$ cat config.mk
export PLATFORM = asap7
export DESIGN_NAME = boot_ctrl
export DESIGN_NICKNAME = d
export VERILOG_FILES = /design/src/rtl/boot_ctrl.sv
export SDC_FILE = /design/constraint.sdc
export NUM_CORES = 1
export LEC_CHECK = 0
export BUFFER_PORTS_ARGS = -buffer_cell BUFx3_ASAP7_75t_R
export CAP_MARGIN = 20
export CORE_ASPECT_RATIO = 0.6
export CORE_MARGIN = 1.5
export CORE_UTILIZATION = 45
export CORNER = TC
export DETAILED_ROUTE_END_ITERATION = 6
export GPL_TIMING_DRIVEN = 0
export PLACE_DENSITY = 0.8
export SLEW_MARGIN = 20
export SYNTH_ARGS = -nofsm -noshare
export SYNTH_HDL_FRONTEND = slang
export SYNTH_SLANG_ARGS = --single-unit
$ cat constraint.sdc
# times in ps, capacitances in fF
create_clock -name CLOCK -period 890 [get_ports CLOCK]
set_input_delay 89 -clock CLOCK [delete_from_list [all_inputs] [get_ports CLOCK]]
set_output_delay 89 -clock CLOCK [all_outputs]
set_load 1 [all_outputs]
$ cat src/rtl/boot_ctrl.sv
`default_nettype none
// ============================================================================
// boot_ctrl : streams a program image into CPU memory, then runs it to halt
// Revision  : 1.0
// ============================================================================
module boot_ctrl #(
  parameter int MEMSIZE = 64,
  parameter int ADDR_W  = 6,
  parameter int CNT_W   = 16
) (
  input  logic              CLOCK,
  input  logic              RESET,
  input  logic              start,
  input  logic [ADDR_W:0]   load_len,
  input  logic              in_valid,
  input  logic [7:0]        in_data,
  output logic              in_ready,
  input  logic              cpu_halt,
  input  logic              cpu_wr_flag,
  input  logic [ADDR_W-1:0] cpu_wr_addr,
  input  logic [7:0]        cpu_wr_value,
  output logic              mem_we,
  output logic [ADDR_W-1:0] mem_addr,
  output logic [7:0]        mem_wdata,
  output logic              cpu_reset,
  output logic [1:0]        state,
  output logic              done,
  output logic              err,
  output logic [CNT_W-1:0]  run_cycles
);

  typedef enum logic [1:0] {
    S_IDLE = 2'd0,
    S_LOAD = 2'd1,
    S_RUN  = 2'd2,
    S_HALT = 2'd3
  } state_t;

  localparam logic [ADDR_W:0]   MAX_LEN = (ADDR_W + 1)'(MEMSIZE);
  localparam logic [ADDR_W:0]   LEN_ONE = 1;
  localparam logic [ADDR_W-1:0] CNT_ONE = 1;
  localparam logic [CNT_W-1:0]  RUN_ONE = 1;

  state_t            state_q, state_d;
  logic [ADDR_W-1:0] cnt_q, cnt_d;
  logic [ADDR_W:0]   len_q, len_d;
  logic [CNT_W-1:0]  run_q, run_d;
  logic              err_q, err_d;

  logic len_legal;
  logic last_byte;

  assign len_legal = (load_len != '0) && (load_len <= MAX_LEN);
  assign last_byte = (({1'b0, cnt_q} + LEN_ONE) == len_q);

  always_ff @(posedge CLOCK or posedge RESET) begin
    if (RESET) begin
      state_q <= S_IDLE;
      cnt_q   <= '0;
      len_q   <= '0;
      run_q   <= '0;
      err_q   <= 1'b0;
    end else begin
      state_q <= state_d;
      cnt_q   <= cnt_d;
      len_q   <= len_d;
      run_q   <= run_d;
      err_q   <= err_d;
    end
  end

  always_comb begin
    state_d   = state_q;
    cnt_d     = cnt_q;
    len_d     = len_q;
    run_d     = run_q;
    err_d     = 1'b0;
    in_ready  = 1'b0;
    mem_we    = 1'b0;
    mem_addr  = '0;
    mem_wdata = '0;

    case (state_q)
      S_IDLE, S_HALT: begin
        if (start) begin
          if (len_legal) begin
            state_d = S_LOAD;
            len_d   = load_len;
            cnt_d   = '0;
            run_d   = '0;
          end else begin
            err_d = 1'b1;
          end
        end
      end

      // Only the loader reaches memory here; CPU write inputs are dropped.
      S_LOAD: begin
        in_ready = 1'b1;
        if (in_valid) begin
          mem_we    = 1'b1;
          mem_addr  = cnt_q;
          mem_wdata = in_data;
          if (last_byte) begin
            state_d = S_RUN;
            cnt_d   = '0;
          end else begin
            cnt_d = cnt_q + CNT_ONE;
          end
        end
      end

      S_RUN: begin
        mem_we = cpu_wr_flag;
        if (cpu_wr_flag) begin
          mem_addr  = cpu_wr_addr;
          mem_wdata = cpu_wr_value;
        end
        if (run_q != '1) begin
          run_d = run_q + RUN_ONE;
        end
        if (cpu_halt) begin
          state_d = S_HALT;
        end
      end

      default: begin
      end
    endcase
  end

  assign cpu_reset  = (state_q == S_IDLE) || (state_q == S_LOAD);
  assign done       = (state_q == S_HALT);
  assign state      = state_q;
  assign err        = err_q;
  assign run_cycles = run_q;

endmodule
`default_nettype wire

==> results of run 1 <==
cell usage in the layout (no fill, tap or decap), types with 4 or more instances in the layout:
master / instances
AND2x2: 8
INVx1: 30
XNOR2x2: 5
NOR2x1: 7
OAI21x1: 4
BUFx3: 71
BUFx4: 5
NAND2x1: 6
OA21x2: 12
AOI21x1: 4
TIEHIx1: 32
OR4x1: 5
AO21x2: 5
AO32x1: 21
AND3x1: 13
BUFx2: 8
OR2x2: 12
OR3x1: 13
DFFASRHQNx1: 32
AO21x1: 30
state kept, by name, indices dropped and copies added, names as in the netlist:
register	count
run_cycles	16
len_q	7
state	2
err	1
cnt_q	6
cells in the mapped netlist (all sizes together) (5+ instances only):
| master | instances | area share, % |
|---|---|---|
| AO21 | 35 | 10 |
| DFFASRHQN | 32 | 39 |
| INV | 31 | 4.3 |
| AO32 | 21 | 7.9 |
| AND3 | 14 | 4.3 |
| OR3 | 13 | 3.6 |
| OA21 | 12 | 3.9 |
| OR2 | 12 | 3.4 |
| BUF | 10 | 2.7 |
| AND2 | 8 | 2.2 |
| NOR2 | 8 | 2.4 |
| NAND2 | 6 | 1.7 |
| OR4 | 6 | 2.0 |
| XNOR2 | 5 | 2.6 |
power breakdown:
part / internal, W / leakage, nW / switching, W
clock network: 0.0000176 / 1.07 / 0.0000136
logic: 0.0000567 / 28.2 / 0.0000431
registers: 0.0000468 / 5.24 / 0.0000101
total: 0.000121 / 34.5 / 0.0000669
logic make-up (layout without fill, tap and decap cells):
group | count (synthesis) | after routing | share of synthesized area, %
AOI/OAI and AO/OA | 82 | 82 | 27.62
DFF | 32 | 32 | 38.88
and+or+nand+nor | 75 | 75 | 22.71
xor gates and xnor gates | 7 | 7 | 3.598
other | 1 | 32 | 0.1402
buffers and inverters | 41 | 119 | 7.056
per-stage QoR:
stage          utilization (%)  hold WS, ps
2_1_floorplan                -        66.45
3_3_place_gp             60.41        68.65
3_5_place_dp             60.43        71.05
4_1_cts                  61.73        51.80
5_1_grt                  61.73        50.66
6_report                 61.73        52.53
per-layer routing:
layer | share of wire, % | vias to the layer above
M2 | 41 | 1513
M7 | 0 | -
M3 | 41 | 247
M5 | 3.1 | 0
M1 | - | 1046
M6 | 0 | 0
M4 | 14 | 33
cell type report:
type | count | area (um^2) | area share (%)
Multi-Input combinational cell | 164 | 16.83 | 41.05
Sequential cell | 32 | 12.13 | 29.60
Timing Repair Buffer | 71 | 6.211 | 15.15
Tie cell | 32 | 1.400 | 3.415
Inverter | 31 | 1.371 | 3.344
Tap cell | 46 | 1.341 | 3.273
Clock buffer | 7 | 0.8602 | 2.099
Buffer | 10 | 0.8456 | 2.063
worst max-delay path, delay by kind of cell, from the launching register on:
family                 cells  cell delay, ps
AO/OA/AOI/OAI              1              31
AND/OR/NAND/NOR            1              51
buffers and inverters      3              91
flip-flops                 1              77
worst max-delay path by stage:
stage               slack (ps)            end           from
floorplan                  580  run_cycles[7]  run_cycles[1]
global placement           549  run_cycles[9]    load_len[3]
detailed placement         547  run_cycles[7]  run_cycles[1]
CTS                        495   mem_wdata[4]       state[0]
global route               484   mem_wdata[1]       state[0]
finish                     494   mem_wdata[4]       state[0]
==> run_results.csv, run 1 <==
group,metric,value,unit
outcome,outcome,"completed",
place,pre_cts_slack,547.4,ps
worst_setup_path,crit_path_start_kind,"flop",
route,first_iter_violations,93,
place,finalWeightedCongestion,0.5556,
power_and_ir_drop,vdd.ir_drop.worst,1.890,mV
global_routing,use_m3,12.37,%
place,post_dp_cell_area,40.12,um^2
synthesis,ys.flop_type,"DFFASRHQNx1",
global_routing,m2_global_route_usage,19.36,%
route,drt-wirelength-per-cell,2.028,um
timing,final.min_clock_period,395.6,ps
power_and_ir_drop,total_leakage_power,34.54,nW
timing,tns,0,ps
worst_setup_path,required,801,ps
synthesis,syn-mean-instance-area,0.1311,um^2
worst_setup_path,cpMaxStageDelayCell,"DFFASRHQNx1",
min_path,worst_hold_path_type,"input pin to flop",
clocking,holdBufCountCts,0,
layout,layout.cells.non_filler,393,
route,count_of_vias_placed_by_the_detailed_router,2839,
clocking,worst_setup_hold_path_clk_slew,21,ps
timing,finalWorstSetupSlack,494.4,ps
clocking,h-tree-depth,2,
clocking,cts_setup_buffers,0,
floorplan,initial_standard_cell_utilization_of_the_core,46.99,%
timing,worst-slew-pin-transition,139.2,ps
place,portBuffers,71,
layout,layout.cell_area.non_filler,40.98,um^2
global_routing,grt_start_max_net_pins,33,
route,detail_route.wirelength,797,um
layout,final_net_count,382,
synthesis,ys_async_sr_fraction,100.0,%
route,drt.antenna.violating_nets,0,
global_routing,busiest_metal_layer_after_global_routing,"M2",
global_routing,first_global_vias,2506,
layout,final_layout_size_suffix_gt1_share,40.35,%
worst_setup_path,rr_startpoint,"run_cycles[1]",
clocking,tritoncts,"done",
timing,fin_worst_skew,3.248,ps
clocking,clock_latency,54,ps
timing,report.final.setup_viol,0,
floorplan,floorplan.core_area,66.40,um^2
power_and_ir_drop,powerDensity,4588,mW/mm^2
synthesis,ys_ff_latch,32,
global_routing,grt_use_total,7.420,%
route,post_drt_via_cell_ratio,7.224,
timing,hold_viol,0,
synthesis,synth_seq_area_share,38.88,%
power_and_ir_drop,report.power.total,0.0001880,W
worst_setup_path,timing.critical_path.cells,"INVx1, AND3x1, BUFx2, AO32x1, BUFx3",
clocking,post_cts.resized_instances,0,
timing,clock.fmax,2528,MHz
clocking,cts_inserted_buffers,5,
timing,period_share,44.45,%
layout,fillerInstances,378,
clocking,clockBufferDepth,2,
floorplan,die_width,13.75,um
floorplan,vertical_extent_of_the_die,9.449,um
route,m4_length,112,um
floorplan,die_area,129.9,um^2
synthesis,synth-warning-count,1,
place,post-place-cells,386,
job,drv.max_cap_violation_count,0,
worst_setup_path,regToRegEndpoint,"run_cycles[4]",
worst_setup_path,critical_path_arrival,307,ps
route,first_pass_iters,4,
place,dpl.hpwl,630.9,um
timing,worst_slew_margin_rel,56.51,%
worst_setup_path,crit_path_max_incr_delay,77,ps
layout,area.growth.synth_to_final,31.36,%
floorplan,rows,23,
worst_setup_path,ff2ff_setup_slack,543,ps
route,detail_route.wirelength.m2,328,um
layout,num_antenna_cells,0,
clocking,clock_sink_count,32,
min_path,hold_path.startpoint,"start",
global_routing,grt.overflow.total,0,
min_path,min_path_cells,3,
global_routing,groute.layer.m4.usage,2.803,%
timing,rsz0062_at_grt,"no",
synthesis,post_synth_inst_count,238,
global_routing,grt_first_pass_wirelength,1269,um
worst_setup_path,worst_setup_path_end_kind,"primary output",
min_path,worstHoldEndpoint,"err",
synthesis,post_synth_instance_area,31.20,um^2
timing,final_max_slew_viol_count,0,
floorplan,design.portCount,72,
clocking,cts-root-buf,"BUFx4",
route,wl_m3,330,um
synthesis,count_of_cell_types_in_the_netlist,32,
worst_setup_path,critPathKind,"flop to primary output",
worst_setup_path,critical_path_peak_fanout,10,
route,drt_drc_violations_left,0,
worst_setup_path,worst-r2r-cell-count,7,
No activity file was read; power rests on OpenSTA's default activity.
==> run 2: changes to the inputs <==
--- a/config.mk
+++ b/config.mk
@@ -13,7 +13,7 @@
 export CORNER = TC
 export DETAILED_ROUTE_END_ITERATION = 6
 export GPL_TIMING_DRIVEN = 0
-export PLACE_DENSITY = 0.8
+export PLACE_DENSITY = 0.82
 export SLEW_MARGIN = 20
 export SYNTH_ARGS = -nofsm -noshare
 export SYNTH_HDL_FRONTEND = slang
==> constraint.sdc (replaced) <==
# times in ps, capacitances in fF
create_clock -name CLOCK -period 360 [get_ports CLOCK]
set_input_delay 36 -clock CLOCK [delete_from_list [all_inputs] [get_ports CLOCK]]
set_output_delay 36 -clock CLOCK [all_outputs]
set_load 1 [all_outputs]
==> run 2 against run 1 <==
- clock-buffer cell count stayed put
- sequential power rose by 150%
- global-route usage grew 0.069 points
- final cell count increased by 0.25%
- flip-flop and latch count stayed put
- sequential share of layout area fell by 0.053 points
- clock skew barely moved
- critical path depth up 2
- critical endpoint is now run_cycles[14]
- largest cell class unchanged
- highest routed layer unchanged
==> run_results.csv, run 2 (synthesized netlist as in run 1, its figures left out) <==
group,metric,value,unit
clocking,clock_sink_count,32,
timing,worst-slew-pin-transition,147.9,ps
layout,layout.cell_area.non_filler,41.06,um^2
timing,worst_slew_margin_rel,53.78,%
clocking,cts-root-buf,"BUFx4",
clocking,cts_setup_buffers,0,
worst_setup_path,worst_setup_path_end_kind,"flop",
clocking,h-tree-depth,2,
worst_setup_path,critical_path_peak_fanout,10,
timing,tns,0,ps
layout,area.growth.synth_to_final,31.59,%
timing,rsz0062_at_grt,"no",
outcome,outcome,"completed",
clocking,cts_inserted_buffers,5,
clocking,clockBufferDepth,2,
clocking,worst_setup_hold_path_clk_slew,20,ps
worst_setup_path,ff2ff_setup_slack,9,ps
timing,final.min_clock_period,351.3,ps
worst_setup_path,cpMaxStageDelayCell,"DFFASRHQNx1",
power_and_ir_drop,powerDensity,11350,mW/mm^2
worst_setup_path,crit_path_max_incr_delay,78,ps
timing,hold_slack,2.540,ps
floorplan,floorplan.core_area,66.40,um^2
global_routing,grt_start_max_net_pins,33,
clocking,clock_latency,54,ps
layout,layout.cells.most_common_list,"BUFx3, DFFASRHQNx1, TIEHIx1, INVx1, AO21x1",
job,drv.max_cap_violation_count,0,
place,dpl.hpwl,653.2,um
floorplan,die_width,13.75,um
global_routing,grt_first_pass_wirelength,1268,um
worst_setup_path,worst-path-buf-inv,1,
worst_setup_path,timing.critical_path.cells,"OR4x1, OR3x1, OA21x2, NOR2x2, BUFx4f, OR3x1, AND2x2",
floorplan,initial_standard_cell_utilization_of_the_core,46.99,%
worst_setup_path,crit_path_start_kind,"flop",
clocking,holdBufCountCts,1,
worst_setup_path,required,397,ps
place,finalWeightedCongestion,0.5476,
route,first_iter_violations,144,
global_routing,grt.overflow.total,0,
place,post_dp_cell_area,40.12,um^2
timing,period_share,97.57,%
global_routing,grt_use_total,7.489,%
layout,layout.cells.non_filler,394,
timing,final_max_slew_viol_count,0,
route,drt.antenna.violating_nets,0,
worst_setup_path,critPathKind,"flop to flop",
layout,num_antenna_cells,0,
floorplan,vertical_extent_of_the_die,9.449,um
timing,hold_viol,0,
timing,clock.fmax,2847,MHz
route,drt-wirelength-per-cell,2.056,um
timing,fin_worst_skew,3.202,ps
route,detail_route.wirelength,810,um
route,post_drt_via_cell_ratio,7.226,
route,first_pass_iters,4,
min_path,worst_hold_path_type,"input pin to flop",
power_and_ir_drop,vdd.ir_drop.worst,4.872,mV
timing,report.final.setup_viol,0,
worst_setup_path,crit_family,"simple AND/OR/NAND/NOR gates",
floorplan,die_area,129.9,um^2
power_and_ir_drop,total_leakage_power,34.61,nW
clocking,tritoncts,"done",
layout,final_net_count,383,
global_routing,first_global_vias,2396,
layout,largest_register_ff_count,16,
route,count_of_vias_placed_by_the_detailed_router,2847,
worst_setup_path,worst_path_most_repeated_cell,"OR3x1",
place,post-place-cells,386,
floorplan,design.portCount,72,
route,drt_drc_violations_left,0,
worst_setup_path,critical_path_arrival,388,ps
place,portBuffers,71,
layout,final_layout_size_suffix_gt1_share,40.52,%
layout,final_common_cell,"BUFx3",
clocking,post_cts.resized_instances,0,
floorplan,rows,23,
power_and_ir_drop,report.power.total,0.0004662,W
[run 2: final timing paths]
kind,cells past startpoint,endpoint,from
min reg2reg,1,run_cycles[13],run_cycles[13]
min in group asynchronous,2,run_cycles[11],RESET
max,7,run_cycles[14],run_cycles[1]
min,3,err,load_len[6]
max reg2reg,7,run_cycles[14],run_cycles[1]
max in group asynchronous,2,cnt_q[3],RESET
[run 2: worst register-to-register path, stage delays in order, from the launching register on]
cell         delay, ps
DFFASRHQNx1         78
OR4x1               62
OR3x1               54
OA21x2              44
NOR2x2              27
BUFx4f              30
OR3x1               21
AND2x2              19
[run 2: layout make-up]
| type | instances | area, um^2 |
|---|---|---|
| fillers | 374 | 25.34 |
| multi-input cells | 164 | 16.83 |
| flip-flops and latches | 32 | 12.13 |
| repair buffers | 72 | 6.284 |
| tie cells | 32 | 1.400 |
| inverters | 31 | 1.371 |
| well taps | 46 | 1.341 |
| clock buffers | 7 | 0.8602 |
| plain buffers | 10 | 0.8456 |
[run 2: routing by layer]
layer	up-vias	GRT usage, %	routed length [um]
M7	-	0	0
M6	0	0	0
M5	0	1.877	26
M4	29	2.744	104
M3	267	12.01	325
M2	1503	20.05	354
M1	1048	-	-
[run 2: report_power, final]
group	internal, W	switching [W]
Combinational	0.000140	0.000107
Sequential	0.000116	0.0000254
Clock	0.0000436	0.0000338
Total	0.000300	0.000167
[run 2: per-stage QoR]
step                util, %  setup WS, ps
finish                61.84         8.736
global route          61.84         4.283
CTS                   61.84         16.94
detailed placement    60.43         21.77
global placement      60.41         23.20
floorplan                 -         50.25
==> run 3: changes to the inputs <==
--- a/config.mk
+++ b/config.mk
@@ -14,6 +14,7 @@
 export DETAILED_ROUTE_END_ITERATION = 6
 export GPL_TIMING_DRIVEN = 0
 export PLACE_DENSITY = 0.82
+export RECOVER_POWER = 50
 export SLEW_MARGIN = 20
 export SYNTH_ARGS = -nofsm -noshare
 export SYNTH_HDL_FRONTEND = slang
==> run 3 against run 2 <==
- combinational power is essentially flat
- critical endpoint unchanged
- flip-flop and latch count is the same
- register-to-register slack improved by 4 ps
- via count is essentially flat
- global-route usage unchanged
- critical path depth did not move
- clock power is 0.8% higher
- largest power group unchanged
- power is essentially flat
- clock skew up 0.38 ps
- final cell count is the same
- utilization decreased by 0.26 points
- wire length stayed put
==> run_results.csv, run 3 (synthesized netlist as in run 1, its figures left out) <==
group,metric,value,unit
outcome,outcome,"completed",
timing,final_max_slew_viol_count,0,
timing,fin_worst_skew,3.586,ps
timing,rsz0062_at_grt,"no",
global_routing,grt_use_total,7.489,%
floorplan,initial_standard_cell_utilization_of_the_core,46.99,%
layout,final_net_count,383,
power_and_ir_drop,vdd.ir_drop.worst,4.870,mV
layout,num_antenna_cells,0,
timing,tns,0,ps
worst_setup_path,crit_path_start_kind,"flop",
layout,largest_register_ff_count,16,
layout,final_layout_size_suffix_gt1_share,40.23,%
min_path,hold_path.startpoint,"load_len[6]",
floorplan,floorplan.core_area,66.40,um^2
global_routing,grt_start_max_net_pins,33,
timing,period_share,96.35,%
floorplan,die_area,129.9,um^2
clocking,clockBufferDepth,2,
worst_setup_path,critical_path_arrival,384,ps
route,first_iter_violations,123,
floorplan,rows,23,
place,dpl.hpwl,653.2,um
layout,layout.cells.most_common_list,"BUFx3, DFFASRHQNx1, TIEHIx1, INVx1, AO21x1",
layout,fillerInstances,375,
layout,area.growth.synth_to_final,31.03,%
clocking,worst_setup_hold_path_clk_slew,20,ps
route,drt_drc_violations_left,0,
min_path,worst_hold_path_type,"input pin to flop",
route,detail_route.wirelength,810,um
timing,final.min_clock_period,346.8,ps
floorplan,die_width,13.75,um
timing,clock.fmax,2883,MHz
route,post_drt_via_cell_ratio,7.223,
timing,report.final.setup_viol,0,
route,count_of_vias_placed_by_the_detailed_router,2846,
floorplan,vertical_extent_of_the_die,9.449,um
worst_setup_path,worst_setup_path_end_kind,"flop",
power_and_ir_drop,total_leakage_power,33.90,nW
global_routing,grt.overflow.total,0,
layout,final_common_cell,"BUFx3",
clocking,post_cts.resized_instances,0,
worst_setup_path,critPathKind,"flop to flop",
clocking,cts_inserted_buffers,5,
route,drt.antenna.violating_nets,0,
timing,hold_viol,0,
timing,worst-slew-pin-transition,281.9,ps
job,drv.max_cap_violation_count,0,
route,drt-wirelength-per-cell,2.056,um
place,portBuffers,71,
route,first_pass_iters,3,
place,finalWeightedCongestion,0.5476,
clocking,clock_latency,54,ps
power_and_ir_drop,powerDensity,11400,mW/mm^2
clocking,clock_sink_count,32,
worst_setup_path,setup.worst_path.start,"run_cycles[1]",
floorplan,design.portCount,72,
clocking,tritoncts,"done",
clocking,cts-root-buf,"BUFx4",
worst_setup_path,required,397,ps
clocking,cts_setup_buffers,0,
layout,final_util,61.57,%
clocking,holdBufCountCts,1,
global_routing,grt_first_pass_wirelength,1268,um
power_and_ir_drop,report.power.total,0.0004660,W
timing,worst_slew_margin_rel,11.91,%
global_routing,first_global_vias,2396,
worst_setup_path,critical_path_peak_fanout,10,
clocking,h-tree-depth,2,
worst_setup_path,rr_startpoint,"run_cycles[1]",
==> run 3: worst paths after layout <==
path                                  endpoint  depth (start not counted)  slack, ps
worst min register to register  run_cycles[13]                          1         70
worst max register to register  run_cycles[14]                          7         13
min in group asynchronous       run_cycles[11]                          2         46
max in group asynchronous             cnt_q[3]                          2        263
worst min-delay path                       err                          3          3
worst max-delay path            run_cycles[14]                          7         13
==> run 3: through the flow <==
| stage | instances | hold WS [ps] | area (um^2) | setup WS [ps] |
|---|---|---|---|---|
| 2_1_floorplan | 269 | 39.16 | 32.56 | 50.25 |
| 3_3_place_gp | 386 | 58.28 | 40.11 | 23.20 |
| 3_5_place_dp | 386 | 59.13 | 40.12 | 21.77 |
| 4_1_cts | 394 | 1.709 | 41.06 | 16.94 |
| 5_1_grt | 394 | 1.152 | 40.88 | 4.283 |
| 6_report | 394 | 2.813 | 40.88 | 13.15 |
==> run 3: final cells by class <==
cell class / instances / area, um^2 / area share (%)
multi-input cells: 164 / 16.83 / 41.16
flip-flops and latches: 32 / 12.13 / 29.67
repair buffers: 72 / 6.124 / 14.98
tie cells: 32 / 1.400 / 3.424
inverters: 31 / 1.356 / 3.317
well taps: 46 / 1.341 / 3.281
clock buffers: 7 / 0.8602 / 2.104
plain buffers: 10 / 0.8456 / 2.068
==> run 3: routing by layer <==
layer | GRT usage (%) | wire length [um]
M7 | 0 | 0
M6 | 0 | 0
M5 | 1.877 | 25
M4 | 2.744 | 100
M3 | 12.01 | 324
M2 | 20.05 | 359
==> run 3: power breakdown <==
group	internal, W	total, W	leakage (nW)	switching (W)
Combinational	0.000140	0.000247	27.6	0.000107
Clock	0.0000436	0.0000779	1.07	0.0000344
Sequential	0.000116	0.000141	5.24	0.0000253
==> run 3: critical path: stages (launching register included) <==
cell         delay, ps
DFFASRHQNx1         78
OR4x1               62
OR3x1               53
OA21x2              43
NOR2x2              23
BUFx4f              29
OR3x1               19
AND2x2              19
